[src/rtl/mem_arbiter.sv]
// Arbitrates a shared single-port memory bus between instruction fetch and data load/store.
// One transaction at a time; registered bus outputs, wait-cycle abort, sticky error flag.
module mem_arbiter #(
  parameter int MAX_WAIT = 15
) (
  input  logic        clk,
  input  logic        rst,
  input  logic        if_req,
  input  logic [31:0] if_addr,
  output logic [31:0] if_rdata,
  output logic        if_valid,
  input  logic [2:0]  read_mem,
  input  logic [1:0]  write_mem,
  input  logic [31:0] mem_addr,
  input  logic [31:0] mem_wdata,
  output logic [31:0] mem_rdata,
  output logic        mem_done,
  output logic        bus_req,
  output logic        bus_we,
  output logic [31:0] bus_addr,
  output logic [31:0] bus_wdata,
  output logic [3:0]  bus_be,
  input  logic [31:0] bus_rdata,
  input  logic        bus_ready,
  output logic        stall,
  output logic        err
);

  localparam logic [1:0] IDLE  = 2'd0;
  localparam logic [1:0] DATA  = 2'd1;
  localparam logic [1:0] FETCH = 2'd2;

  localparam logic LG_DATA  = 1'b0;
  localparam logic LG_FETCH = 1'b1;

  logic [1:0]  state;
  logic        last_grant;
  logic [7:0]  wait_cnt;
  logic [2:0]  cur_load;
  logic        cur_store;
  logic [1:0]  cur_off;

  logic        data_pend;
  logic        is_store;
  logic        grant_data;
  logic        grant_fetch;
  logic        bad_align;
  logic [3:0]  st_be;
  logic [31:0] st_wdata;

  // Unknown load codes are handled as lw: word alignment, no extension.
  function automatic logic misaligned(input logic [2:0] rd, input logic [1:0] wr,
                                      input logic [1:0] off);
    logic m;
    m = 1'b0;
    if (wr != 2'b00) begin
      case (wr)
        2'b01:   m = (off != 2'b00);
        2'b10:   m = off[0];
        default: m = 1'b0;
      endcase
    end else begin
      case (rd)
        3'b111, 3'b011: m = 1'b0;
        3'b110, 3'b010: m = off[0];
        default:        m = (off != 2'b00);
      endcase
    end
    return m;
  endfunction

  function automatic logic [31:0] load_ext(input logic [2:0] rd, input logic [1:0] off,
                                           input logic [31:0] word);
    logic [31:0] lane;
    logic [31:0] res;
    lane = word >> {off, 3'b000};
    case (rd)
      3'b111:  res = {{24{lane[7]}}, lane[7:0]};
      3'b011:  res = {24'h000000, lane[7:0]};
      3'b110:  res = {{16{lane[15]}}, lane[15:0]};
      3'b010:  res = {16'h0000, lane[15:0]};
      default: res = word;
    endcase
    return res;
  endfunction

  assign data_pend   = (read_mem != 3'b000) || (write_mem != 2'b00);
  assign is_store    = (write_mem != 2'b00);
  assign grant_data  = data_pend && (!if_req || (last_grant == LG_FETCH));
  assign grant_fetch = if_req && (!data_pend || (last_grant == LG_DATA));
  assign bad_align   = misaligned(read_mem, write_mem, mem_addr[1:0]);
  assign stall       = (data_pend && !mem_done) || (if_req && !if_valid);

  // Byte enables and lane-replicated store data for the pending store.
  always_comb begin
    st_be    = 4'b1111;
    st_wdata = mem_wdata;
    case (write_mem)
      2'b10: begin
        st_be    = 4'b0011 << mem_addr[1:0];
        st_wdata = {2{mem_wdata[15:0]}};
      end
      2'b11: begin
        st_be    = 4'b0001 << mem_addr[1:0];
        st_wdata = {4{mem_wdata[7:0]}};
      end
      default: begin
        st_be    = 4'b1111;
        st_wdata = mem_wdata;
      end
    endcase
  end

  // Arbitration FSM and all registered outputs.
  always_ff @(posedge clk or posedge rst) begin
    if (rst) begin
      state      <= IDLE;
      last_grant <= LG_FETCH;
      wait_cnt   <= 8'd0;
      cur_load   <= 3'b000;
      cur_store  <= 1'b0;
      cur_off    <= 2'b00;
      bus_req    <= 1'b0;
      bus_we     <= 1'b0;
      bus_be     <= 4'b0000;
      bus_addr   <= 32'h0000_0000;
      bus_wdata  <= 32'h0000_0000;
      if_valid   <= 1'b0;
      mem_done   <= 1'b0;
      if_rdata   <= 32'h0000_0000;
      mem_rdata  <= 32'h0000_0000;
      err        <= 1'b0;
    end else begin
      mem_done <= 1'b0;
      if_valid <= 1'b0;
      case (state)
        IDLE: begin
          // A done pulse blocks granting in its own cycle.
          if (!mem_done && !if_valid) begin
            if (grant_data) begin
              last_grant <= LG_DATA;
              if (bad_align) begin
                err       <= 1'b1;
                mem_done  <= 1'b1;
                mem_rdata <= 32'h0000_0000;
              end else begin
                state     <= DATA;
                bus_req   <= 1'b1;
                bus_we    <= is_store;
                bus_addr  <= mem_addr & 32'hFFFF_FFFC;
                bus_be    <= is_store ? st_be : 4'b1111;
                bus_wdata <= is_store ? st_wdata : 32'h0000_0000;
                wait_cnt  <= 8'd0;
                cur_load  <= read_mem;
                cur_store <= is_store;
                cur_off   <= mem_addr[1:0];
              end
            end else if (grant_fetch) begin
              last_grant <= LG_FETCH;
              state      <= FETCH;
              bus_req    <= 1'b1;
              bus_we     <= 1'b0;
              bus_addr   <= if_addr & 32'hFFFF_FFFC;
              bus_be     <= 4'b1111;
              wait_cnt   <= 8'd0;
            end else begin
              state <= IDLE;
            end
          end else begin
            state <= IDLE;
          end
        end
        DATA, FETCH: begin
          if (bus_ready) begin
            state   <= IDLE;
            bus_req <= 1'b0;
            bus_we  <= 1'b0;
            if (state == DATA) begin
              mem_done  <= 1'b1;
              mem_rdata <= cur_store ? 32'h0000_0000 : load_ext(cur_load, cur_off, bus_rdata);
            end else begin
              if_valid <= 1'b1;
              if_rdata <= bus_rdata;
            end
          end else if (wait_cnt == 8'(MAX_WAIT - 1)) begin
            state   <= IDLE;
            bus_req <= 1'b0;
            bus_we  <= 1'b0;
            err     <= 1'b1;
            if (state == DATA) begin
              mem_done  <= 1'b1;
              mem_rdata <= 32'h0000_0000;
            end else begin
              if_valid <= 1'b1;
              if_rdata <= 32'h0000_0000;
            end
          end else begin
            wait_cnt <= wait_cnt + 8'd1;
          end
        end
        default: begin
          state   <= IDLE;
          bus_req <= 1'b0;
          bus_we  <= 1'b0;
        end
      endcase
    end
  end

endmodule

[config.mk]
export PLATFORM = ihp-sg13g2
export DESIGN_NAME = mem_arbiter
export DESIGN_NICKNAME = d
export VERILOG_FILES = /design/src/rtl/mem_arbiter.sv
export SDC_FILE = /design/constraint.sdc
export NUM_CORES = 1
export LEC_CHECK = 0
export BUFFER_PORTS_ARGS = -buffer_cell sg13g2_buf_1
export CORE_MARGIN = 20
export CORE_UTILIZATION = 29
export CTS_CLUSTER_SIZE = 5
export DETAILED_ROUTE_END_ITERATION = 10
export HOLD_SLACK_MARGIN = 0.05
export SYNTH_ARGS = -nofsm -noshare
export SYNTH_HDL_FRONTEND = slang
export SYNTH_SLANG_ARGS = --single-unit
[constraint.sdc]
create_clock -name clk -period 4.5 [get_ports clk]
set_clock_uncertainty 0.05 [all_clocks]
set_input_delay 1.35 -clock clk [delete_from_list [all_inputs] [get_ports clk]]
set_output_delay 1.35 -clock clk [all_outputs]
set_load 0.02 [all_outputs]
Word-level counts from Yosys, hierarchy flattened
Cells that the tools add are included.
{ "op_classes": {"addsub": 1, "n_eq_ne": 26, "shifts": 3, "mux": 71, "bitwise": 3, "n_reduce_logical": 32} }
{ "ops": {"columns": ["cell", "count"], "rows": [
  ["32-bit 2-to-1 mux", 16],
  ["32-bit case mux with 2 select lines", 2],
  ["32-bit case mux with 4 select lines", 1],
  ["8-bit 2-to-1 mux", 6],
  ["32-bit by 5-bit right shift with 16-bit output", 1],
  ["1-bit 2-to-1 mux", 27],
  ["6-bit AND reduction", 3],
  ["4-bit 2-to-1 mux", 4],
  ["2-bit inequality test, second input constant", 8],
  ["8-bit case mux with 2 select lines", 1],
  ["3-bit by 2-bit equality test with 1-bit output, second input constant", 4],
  ["3-bit equality test, second input constant", 4],
  ["2-bit 2-to-1 mux", 6],
  ["1-bit case mux with 2 select lines", 6],
  ["4-bit AND reduction", 3],
  ["2-bit nonzero test", 5],
  ["3-bit inequality test, second input constant", 3],
  ["8-bit by 1-bit adder with 8-bit output, second input constant", 1],
  ["8-bit by 4-bit equality test with 1-bit output, second input constant", 1],
  ["4-bit case mux with 2 select lines", 1],
  ["2-bit equality test, second input constant", 3],
  ["3-bit AND reduction", 2],
  ["2-bit OR reduction", 3],
  ["1-bit logical AND", 5],
  ["other kinds (11)", 20]
]} }
{ "totals": {"ff_bits": 154, "in_bits": 137, "word_cells": 152} }

Depth between registers and ports, before layout
Gate-level depths: netlist (run 1).
{ "logic_depth": {"depth_word": 9, "mapped_depth": 10} }

Worst setup path before layout (run 1)
OpenSTA, ideal clock, no wires.
{ "synth_path": {"path_type": "input port to output port", "start": "input port read_mem[0]", "end": "output port stall", "arrival_ns": 1.802, "required_ns": 3.100, "slack_ns": 1.298, "stages": 3, "path_cell_list": "or3_1 nor2_1 o21ai_1"} }
{ "synth_via": {"elab_chain_len": 4} }
{ "synth_lines": {"columns": ["element", "line", "text"], "rows": [
  ["from (decl)", "12", "input logic [2:0] read_mem,"],
  ["3-bit nonzero test", "87", "assign data_pend = (read_mem != 3'b000) || (write_mem != 2'b00);"],
  ["1-bit logical OR", "87", null],
  ["1-bit logical AND", "92", "assign stall = (data_pend && !mem_done) || (if_req && !if_valid);"],
  ["1-bit logical OR", "92", null],
  ["to (decl)", "25", "output logic stall,"]
]} }
No other way between the ends.

Worst setup path after layout (run 1)
Same ends and word-level chain as after synthesis.

==> key figures, run 1 <==
Run status
  – Outcome: complete, but fails checks
  – Violated checks: fanout limit

Routing
  – Drt total wl: 36.8 mm
  – Vias per inst: 5.90
  – Residual DRC count: 0
  – ANT nets after route: 0
  – DRT iter0 DRCs: 395
  – WL/cell: 31.3 um
  – Via count: 6927
  – DRT Pass-1 Iters: 4

Floorplan
  – Num rows: 57
  – N_taps: 0
  – Core Box Area: 47200 um2
  – Die Wd: 259 um
  – Area of the die: 67300 um2
  – Top Ports: 275
  – Initial Util: 29.6%
  – Die H: 259 um

Placed design
  – Routability cong.: 0.614
  – DP Worst Slack: 1070 ps
  – HPWL Detailed: 30.1 mm
  – # placed instances: 1118
  – Placed Area: 15800 um2
  – # port buffers: 270

Yosys
  – Mapped cell area: 14000 um2
  – Syn Inst Count: 822
  – Total number of yosys warnings: 1
  – Synth cell types: 38
  – Area leader, netlist: dfrbpq_1
  – Post-synthesis sequential area ratio: 53.3%
  – Top_reg_cell synth: dfrbpq_1
  – Synth area leaders: dfrbpq_1 53%, a21oi_1 8.0%, a22oi_1 5.5%
  – Post-synth top area share: 53.3%
  – Yosys reg bits: 152
  – Syn Area/Cell: 17.0 um2

GRT
  – Initial antenna violation count: 0
  – First-pass GRT wire length: 54.8 mm
  – GRT overflow: 0
  – Vias in the first global route: 7322
  – Total GRT Usage: 7.13%
  – Largest net degree at the start of global routing: 17

Critical path
  – Origin of the critical flop-to-flop path: state[1]
  – Crit-path max cell delay: 190 ps
  – Required time worst endpoint: 3100 ps
  – CP max-delay cell: or3_1
  – Crit path DAT: 2020 ps
  – Crit path cell chain: buf_1 > or3_1 > nor2_1 > o21ai_1 > buf_1
  – Startpoint type of the worst setup path: input pin
  – Most common cell on crit path: buf_1
  – CP endpoint kind: output pin
  – WS Path Type: input pin to output pin
  – Crit. Startpoint: read_mem[0]
  – CP max FO: 4

Timing
  – Slew Viols, Final: 0
  – Period Utilization, post-route: 76.1%
  – RSZ-0062 raised after global routing: no
  – Final Hold Viols: 0
  – Tightest Pin Transition: 366 ps
  – # setup viols final: 0
  – Fmax: 292 MHz
  – Slew headroom: 85.4%
  – Min Hold Slack: 229 ps
  – Final min period: 3420 ps
  – Max-fanout violation count: 1
  – PnR worst setup slack: 1080 ps
  – TNS Setup: 0 ps

Clock tree
  – Clock Pin Slew Worst Setup and Hold Paths: 30 ps
  – CTS tree: built
  – Clock Latency Late Sink: 370 ps
  – TritonCTS buffer count: 49
  – CTS H-tree lvls: 5
  – Root Buffer: buf_8
  – Hold buffers post-CTS: 0
  – Clock buffer depth: 3
  – CTS Sinks: 152
  – Post-cts resize count: 0
  – Post-CTS Setup Inserts: 0

Power and ir drop
  – Pleak: 1950 nW
  – Worst IR drop on VDD: 6850 uV
  – Pwr Density: 355 nW/um2

Finish
  – Fin nets: 1306
  – Area grow syn2layout: 24.2%
  – Post-route cell area: 17300 um2
  – Fill count: 3049
  – Share of layout cells above drive strength 1: 6.47%
  – Final Non-Filler Cells: 1175
  – Most common cell after layout, fill and taps aside: buf_1
  – Most frequent cells in the layout: 364 x buf_1, 152 x dfrbpq_1, 123 x a21oi_1
  – Ant diodes: 0

Min path
  – Worst hold path type: flop to flop
  – Hold_sp: mem_rdata[12]

Run
  – Max-cap viol count: 0
[metrics by stage]
step	total power, mW	util [%]
final	6.15	36.8
after detailed placement	4.64	33.5
after floorplan	4.12	-
after CTS	6.20	36.8
after global routing	6.50	36.8
after global placement	4.60	33.5
[where the power goes]
part	total, mW	internal (mW)	switching (mW)
clock network	1.55	1.06	0.485
logic	1.80	0.605	1.19
registers	2.81	2.60	0.215
[critical path: cells and delay by family]
family | cells | cell delay, ps
buffers and inverters | 2 | 230
AND/OR/NAND/NOR | 2 | 350
AO/OA/AOI/OAI | 1 | 80
[registers in the layout, summed over array words and instances, names as in the netlist, 2 cells and up]
register   cells
bus_addr      30
bus_wdata     32
if_rdata      32
bus_be         4
cur_off        2
cur_load       3
wait_cnt       8
mem_rdata     32
state          2
[cells in the mapped netlist, types with 2 or more instances]
cell      number
nor2_2         3
buf_2         18
a21o_1        23
nand3b_1       2
nand4_1        6
buf_1         30
a221oi_1       8
o21ai_1       60
nor2_1        58
and3_1         2
a21oi_1      123
mux2_1        22
or2_1          7
dfrbpq_1     152
or3_1          2
nand3_1        6
inv_1         69
nor2b_1       48
nor3_2        18
buf_16         2
nor3_1         4
nand2_1       45
a21oi_2        2
and2_1         5
buf_4         11
buf_8          8
nand2b_1       7
a22oi_1       71
[cells by family (layout without fill, tap and decap cells)]
kind of cell,Yosys count,in the layout,share of synthesized area (%)
muxes,23,23,3.13
other,1,2,0.0520
AOI/OAI and AO/OA,287,287,20.5
xor gates and xnor gates,2,2,0.208
DFF,152,152,53.3
buffers and inverters,139,491,8.64
and+or+nand+nor,218,218,14.1
[worst paths after layout]
kind	to	slack [ps]	depth (start not counted)
max reg2reg	mem_rdata[27]	2650	8
min reg2reg	mem_rdata[12]	230	2
max in group asynchronous	bus_wdata[21]	2290	5
min in group asynchronous	bus_wdata[3]	1320	2
min	mem_rdata[12]	230	2
max	stall	1080	5
[routing by layer]
| metal | GRT usage, % | vias to the layer above | wire (um) |
|---|---|---|---|
| Metal5 | 0 | - | 0 |
| Metal4 | 0 | 0 | 557 |
| Metal3 | 12.7 | 93 | 18400 |
| Metal2 | 16.2 | 3190 | 17900 |
| Metal1 | - | 3644 | - |
[final cells by class]
cell class                 instances  area [um2]  share of cell area [%]
clock buffer                      49        1500                    8.67
clock inverter                     8        43.5                   0.251
inverter                          70         386                    2.23
multi-input combinational        530        5310                    30.6
sequential                       152        7450                    42.9
tie                                2        14.5                  0.0837
timing repair buffer             364        2640                    15.2
No activity file was read; power rests on OpenSTA's default activity.
==> run 2: changes to the inputs <==
clock period = 2.85 ns   (was 4.5 ns; I/O delays follow)
==> key figures, run 2 (synthesis gave the netlist of run 1 again) <==
Run status
  – Outcome: complete, but fails checks
  – Violated checks: fanout limit

Timing
  – Tightest Pin Transition: 447 ps
  – RSZ-0062 raised after global routing: no
  – Fmax: 420 MHz
  – Max-fanout violation count: 1
  – Slew headroom: 82.2%
  – Final min period: 2380 ps
  – PnR worst setup slack: 466 ps
  – TNS Setup: 0 ps
  – Final Hold Viols: 0
  – Slew Viols, Final: 0
  – # setup viols final: 0
  – Period Utilization, post-route: 83.6%

Finish
  – Final Non-Filler Cells: 1187
  – Most common cell after layout, fill and taps aside: buf_1
  – Area of the multi-input gates: 5310 um2
  – Reg area: 7450 um2
  – Share of layout cells above drive strength 1: 7.67%
  – Ant diodes: 0
  – Fin nets: 1318
  – Largest regs: bus_wdata (32), if_rdata (32), mem_rdata (32)
  – Most frequent cells in the layout: 362 x buf_1, 152 x dfrbpq_1, 123 x a21oi_1
  – Area grow syn2layout: 25.1%
  – Fill count: 3031

Routing
  – Metal2 wire length: 18.1 mm
  – WL Metal3: 18.1 mm
  – Residual DRC count: 0
  – Metal4 WL post-DR: 825 um
  – Drt total wl: 37.0 mm
  – Via count: 7126
  – DRT iter0 DRCs: 328
  – WL/cell: 31.1 um
  – ANT nets after route: 0
  – Vias per inst: 6.00
  – DRT Pass-1 Iters: 5

Placed design
  – Routability cong.: 0.613
  – DP Worst Slack: 452 ps
  – # placed instances: 1130
  – HPWL Detailed: 30.2 mm
  – # port buffers: 270

Clock tree
  – Clock buffer depth: 3
  – CTS tree: built
  – TritonCTS buffer count: 49
  – Post-cts resize count: 0
  – CTS H-tree lvls: 5
  – Post-CTS Setup Inserts: 0
  – Hold buffers post-CTS: 0
  – Clock Latency Late Sink: 370 ps
  – Clock Pin Slew Worst Setup and Hold Paths: 30 ps
  – CTS Sinks: 152
  – Root Buffer: buf_8

Run
  – Max-cap viol count: 0

GRT
  – GRT overflow: 0
  – Total GRT Usage: 7.17%
  – Largest net degree at the start of global routing: 17
  – Vias in the first global route: 7489
  – First-pass GRT wire length: 55.1 mm
  – Initial antenna violation count: 0

Min path
  – Worst hold path type: flop to flop

Floorplan
  – Area of the die: 67300 um2
  – Num rows: 57
  – Initial Util: 29.6%
  – Die Wd: 259 um
  – Die H: 259 um
  – N_taps: 0
  – Top Ports: 275
  – Core Box Area: 47200 um2

Critical path
  – Crit path DAT: 1480 ps
  – CP max-delay cell: or3_1
  – CP endpoint kind: output pin
  – Crit-path max cell delay: 180 ps
  – Crit path cell chain: buf_1 > or3_1 > nor2_1 > o21ai_1 > buf_1
  – Required time worst endpoint: 1950 ps
  – Startpoint type of the worst setup path: input pin
  – WS Path Type: input pin to output pin
  – CP max FO: 4
  – Most common cell on crit path: buf_1

Power and ir drop
  – Worst IR drop on VDD: 6070 uV
  – Pwr Density: 560 nW/um2
  – Pleak: 1950 nW
run 2: metrics by stage:
step	instance area [um2]	power, mW	hold slack, ps	util (%)
detailed placement	15900	7.39	224	33.8
floorplan	14000	6.49	234	-
CTS	17500	9.85	232	37.1
global route	17500	10.3	244	37.1
global placement	15900	7.34	223	33.8
finish	17500	9.79	229	37.1
run 2: path summary, 6_finish.rpt:
kind,start,endpoint,slack [ps],cells after the start
worst max-delay path,read_mem[0],stall,470,5
worst min register to register,mem_rdata[9],mem_rdata[9],230,2
worst min-delay path,mem_rdata[9],mem_rdata[9],230,2
max in group asynchronous,rst,bus_addr[30],1240,5
min in group asynchronous,rst,bus_addr[11],780,2
worst max register to register,state[1],bus_wdata[0],1130,8
run 2: power by group:
group          switching (mW)  total [mW]  internal, mW
Clock                   0.761        2.43          1.67
Sequential              0.341        4.44          4.10
Combinational            1.90        2.91          1.00
run 2: final cells by class:
class / instances / area share (%)
Clock buffer: 49 / 8.60
Sequential cell: 152 / 42.6
Inverter: 70 / 2.22
Clock inverter: 8 / 0.249
Tie cell: 2 / 0.0830
Timing Repair Buffer: 376 / 15.9
Multi-Input combinational cell: 530 / 30.4
run 2: metal layers:
metal   vias to the layer above  part of all wire (%)  track usage [%]
Metal1                     3675                     -                -
Metal2                     3327                    49             16.5
Metal3                      122                    49             12.6
Metal4                        2                   2.2                0
Metal5                        -                0.0027                0
run 2: critical path, delay by kind of cell:
family,cells,cell delay (ps)
compound gates,1,90
buf+inv,2,200
simple gates,2,340
==> run 3: changes to the inputs <==
ABC_AREA = 1   (was default)
clock period = 2.35 ns   (was 2.85 ns; I/O delays follow)
==> key figures, run 3 <==
Critical path
  – Required time worst endpoint: 1590 ps
  – CP endpoint kind: output pin
  – Crit-path max cell delay: 190 ps
  – WS Path Type: input pin to output pin
  – Origin of the critical flop-to-flop path: cur_off[0]
  – Critical Path Sink: stall
  – CP max-delay cell: nor3_1
  – Most common cell on crit path: buf_1
  – Startpoint type of the worst setup path: input pin
  – Crit. Startpoint: read_mem[0]
  – Worst reg2reg setup slack: 770 ps
  – R2r endpoint: mem_rdata[18]
  – Crit path DAT: 1340 ps
  – Crit path cell chain: buf_1 > nor3_1 > nand2_2 > nand2_1 > o21ai_1 > buf_1
  – CP max FO: 3
  – Reg2reg path depth: 11

Clock tree
  – Post-CTS Setup Inserts: 0
  – CTS H-tree lvls: 5
  – TritonCTS buffer count: 49
  – Clock Pin Slew Worst Setup and Hold Paths: 30 ps
  – CTS Sinks: 152
  – CTS tree: built
  – Hold buffers post-CTS: 0
  – Clock Latency Late Sink: 370 ps
  – Clock buffer depth: 3
  – Post-cts resize count: 0
  – Root Buffer: buf_8

GRT
  – Vias in the first global route: 7787
  – First-pass GRT wire length: 57.3 mm
  – Initial antenna violation count: 0
  – Total GRT Usage: 7.38%
  – GRT overflow: 0
  – Largest net degree at the start of global routing: 17

Routing
  – ANT nets after route: 0
  – Via count: 7536
  – WL Metal3: 16.8 mm
  – Vias per inst: 5.67
  – Drt total wl: 38.3 mm
  – Residual DRC count: 0
  – DRT Pass-1 Iters: 4
  – Metal4 WL post-DR: 588 um
  – WL/cell: 28.8 um
  – DRT iter0 DRCs: 326
  – Metal2 wire length: 20.9 mm

Yosys
  – Post-synthesis sequential area ratio: 52.9%
  – Syn Area/Cell: 14.9 um2
  – Area leader, netlist: dfrbpq_1
  – Top_reg_cell synth: dfrbpq_1
  – Top-count cell post-synth: nand2_1
  – Total number of yosys warnings: 1
  – Synth area leaders: dfrbpq_1 53%, nand2_1 13%, o21ai_1 9.3%
  – Mapped cell area: 14100 um2
  – Commonest cells post-synth: 245 x nand2_1, 152 x dfrbpq_1, 144 x o21ai_1, 92 x inv_1, 62 x nor2_1
  – Post-synth top area share: 52.9%
  – Syn Inst Count: 945
  – Yosys reg bits: 152
  – Synth cell types: 26

Finish
  – Most frequent cells in the layout: 372 x buf_1, 245 x nand2_1, 152 x dfrbpq_1
  – Share of layout cells above drive strength 1: 6.02%
  – Ant diodes: 0
  – Post-route cell area: 17800 um2
  – Largest regs: bus_wdata (32), if_rdata (32), mem_rdata (32)
  – Most common cell after layout, fill and taps aside: buf_1
  – Final Non-Filler Cells: 1329
  – Fin nets: 1460
  – Area grow syn2layout: 26.6%

Placed design
  – # port buffers: 270
  – # placed instances: 1272
  – HPWL Detailed: 31.6 mm
  – Placed Area: 16300 um2
  – Routability cong.: 0.578

Floorplan
  – Initial Util: 29.7%
  – Num rows: 57
  – Core Box Area: 47400 um2
  – Die H: 260 um
  – Area of the die: 67800 um2
  – N_taps: 0
  – Die Wd: 260 um
  – Top Ports: 275

Timing
  – Final Hold Viols: 0
  – Tightest Pin Transition: 395 ps
  – Slew headroom: 84.2%
  – RSZ-0062 raised after global routing: no
  – Slew Viols, Final: 0
  – Period Utilization, post-route: 89.2%
  – Max-fanout violation count: 1
  – Fmax: 477 MHz
  – Final min period: 2100 ps
  – # setup viols final: 0
  – Min Hold Slack: 234 ps
  – TNS Setup: 0 ps

Run status
  – Violated checks: fanout limit
  – Outcome: complete, but fails checks

Min path
  – Worst Hold Depth: 2
  – Worst hold path type: flop to flop

Power and ir drop
  – Worst IR drop on VDD: 7830 uV
  – Pwr Density: 672 nW/um2
  – Pleak: 1940 nW

Run
  – Max-cap viol count: 0
## run 3: changes by cell type after synthesis, sizes merged, moves of 8 or more
| cell | change |
|---|---|
| inv | +26 |
| nand2 | +207 |
| mux2 | -20 |
| buf | -12 |
| a22oi | -50 |
| nand3 | +41 |
| a21o | -20 |
| or2 | -8 |
| nand2b | +26 |
| a21oi | -83 |
| o21ai | +84 |
| nor3 | -14 |
| nor2b | -48 |
## run 3: routing by layer
metal	share of wire, %	track usage (%)
Metal2	55	18.3
Metal3	44	11.8
Metal4	1.5	0.0635
Metal5	0	0
## run 3: worst min path at each step
stage                     slack, ps    startpoint           end
after floorplan                 230     cur_store     cur_store
after global placement          220           err           err
after detailed placement        230   if_rdata[4]   if_rdata[4]
after CTS                       240   if_rdata[4]   if_rdata[4]
after global routing            250  mem_rdata[7]  mem_rdata[7]
final                           230  bus_addr[14]  bus_addr[14]
## run 3: logic make-up after synthesis
| logic type | synth area share, % |
|---|---|
| AOI/OAI and AO/OA | 15.5 |
| muxes | 0.258 |
| other | 0.0516 |
| DFF | 52.9 |
| and+or+nand+nor | 22.7 |
| xor gates and xnor gates | 0.103 |
| buffers and inverters | 8.50 |
## run 3: power breakdown
| part | switching, mW | internal, mW |
|---|---|---|
| clock network | 0.929 | 2.03 |
| registers | 0.397 | 5.05 |
| logic | 2.41 | 1.17 |
| total | 3.74 | 8.24 |
## run 3: worst max-delay path, delay by kind of cell
kind                   cells  cell delay (ps)
AO/OA/AOI/OAI              1               50
buffers and inverters      2              220
AND/OR/NAND/NOR            3              360
## run 3: area by class of cell
| type | instances | area, um2 |
|---|---|---|
| fillers | 3064 | 29500 |
| flip-flops and latches | 152 | 7450 |
| clock inverters | 8 | 43.5 |
| tie cells | 2 | 14.5 |
| inverters | 96 | 535 |
| multi-input cells | 639 | 5430 |
| repair buffers | 383 | 2850 |
| clock buffers | 49 | 1500 |
## run 3: through the flow
step,worst slack (ps),power (mW),utilization [%]
detailed placement,199,9.09,34.4
finish,253,12.0,37.6
global route,190,12.7,37.6
global placement,226,9.03,34.4
CTS,254,12.1,37.6
floorplan,66.2,7.84,-
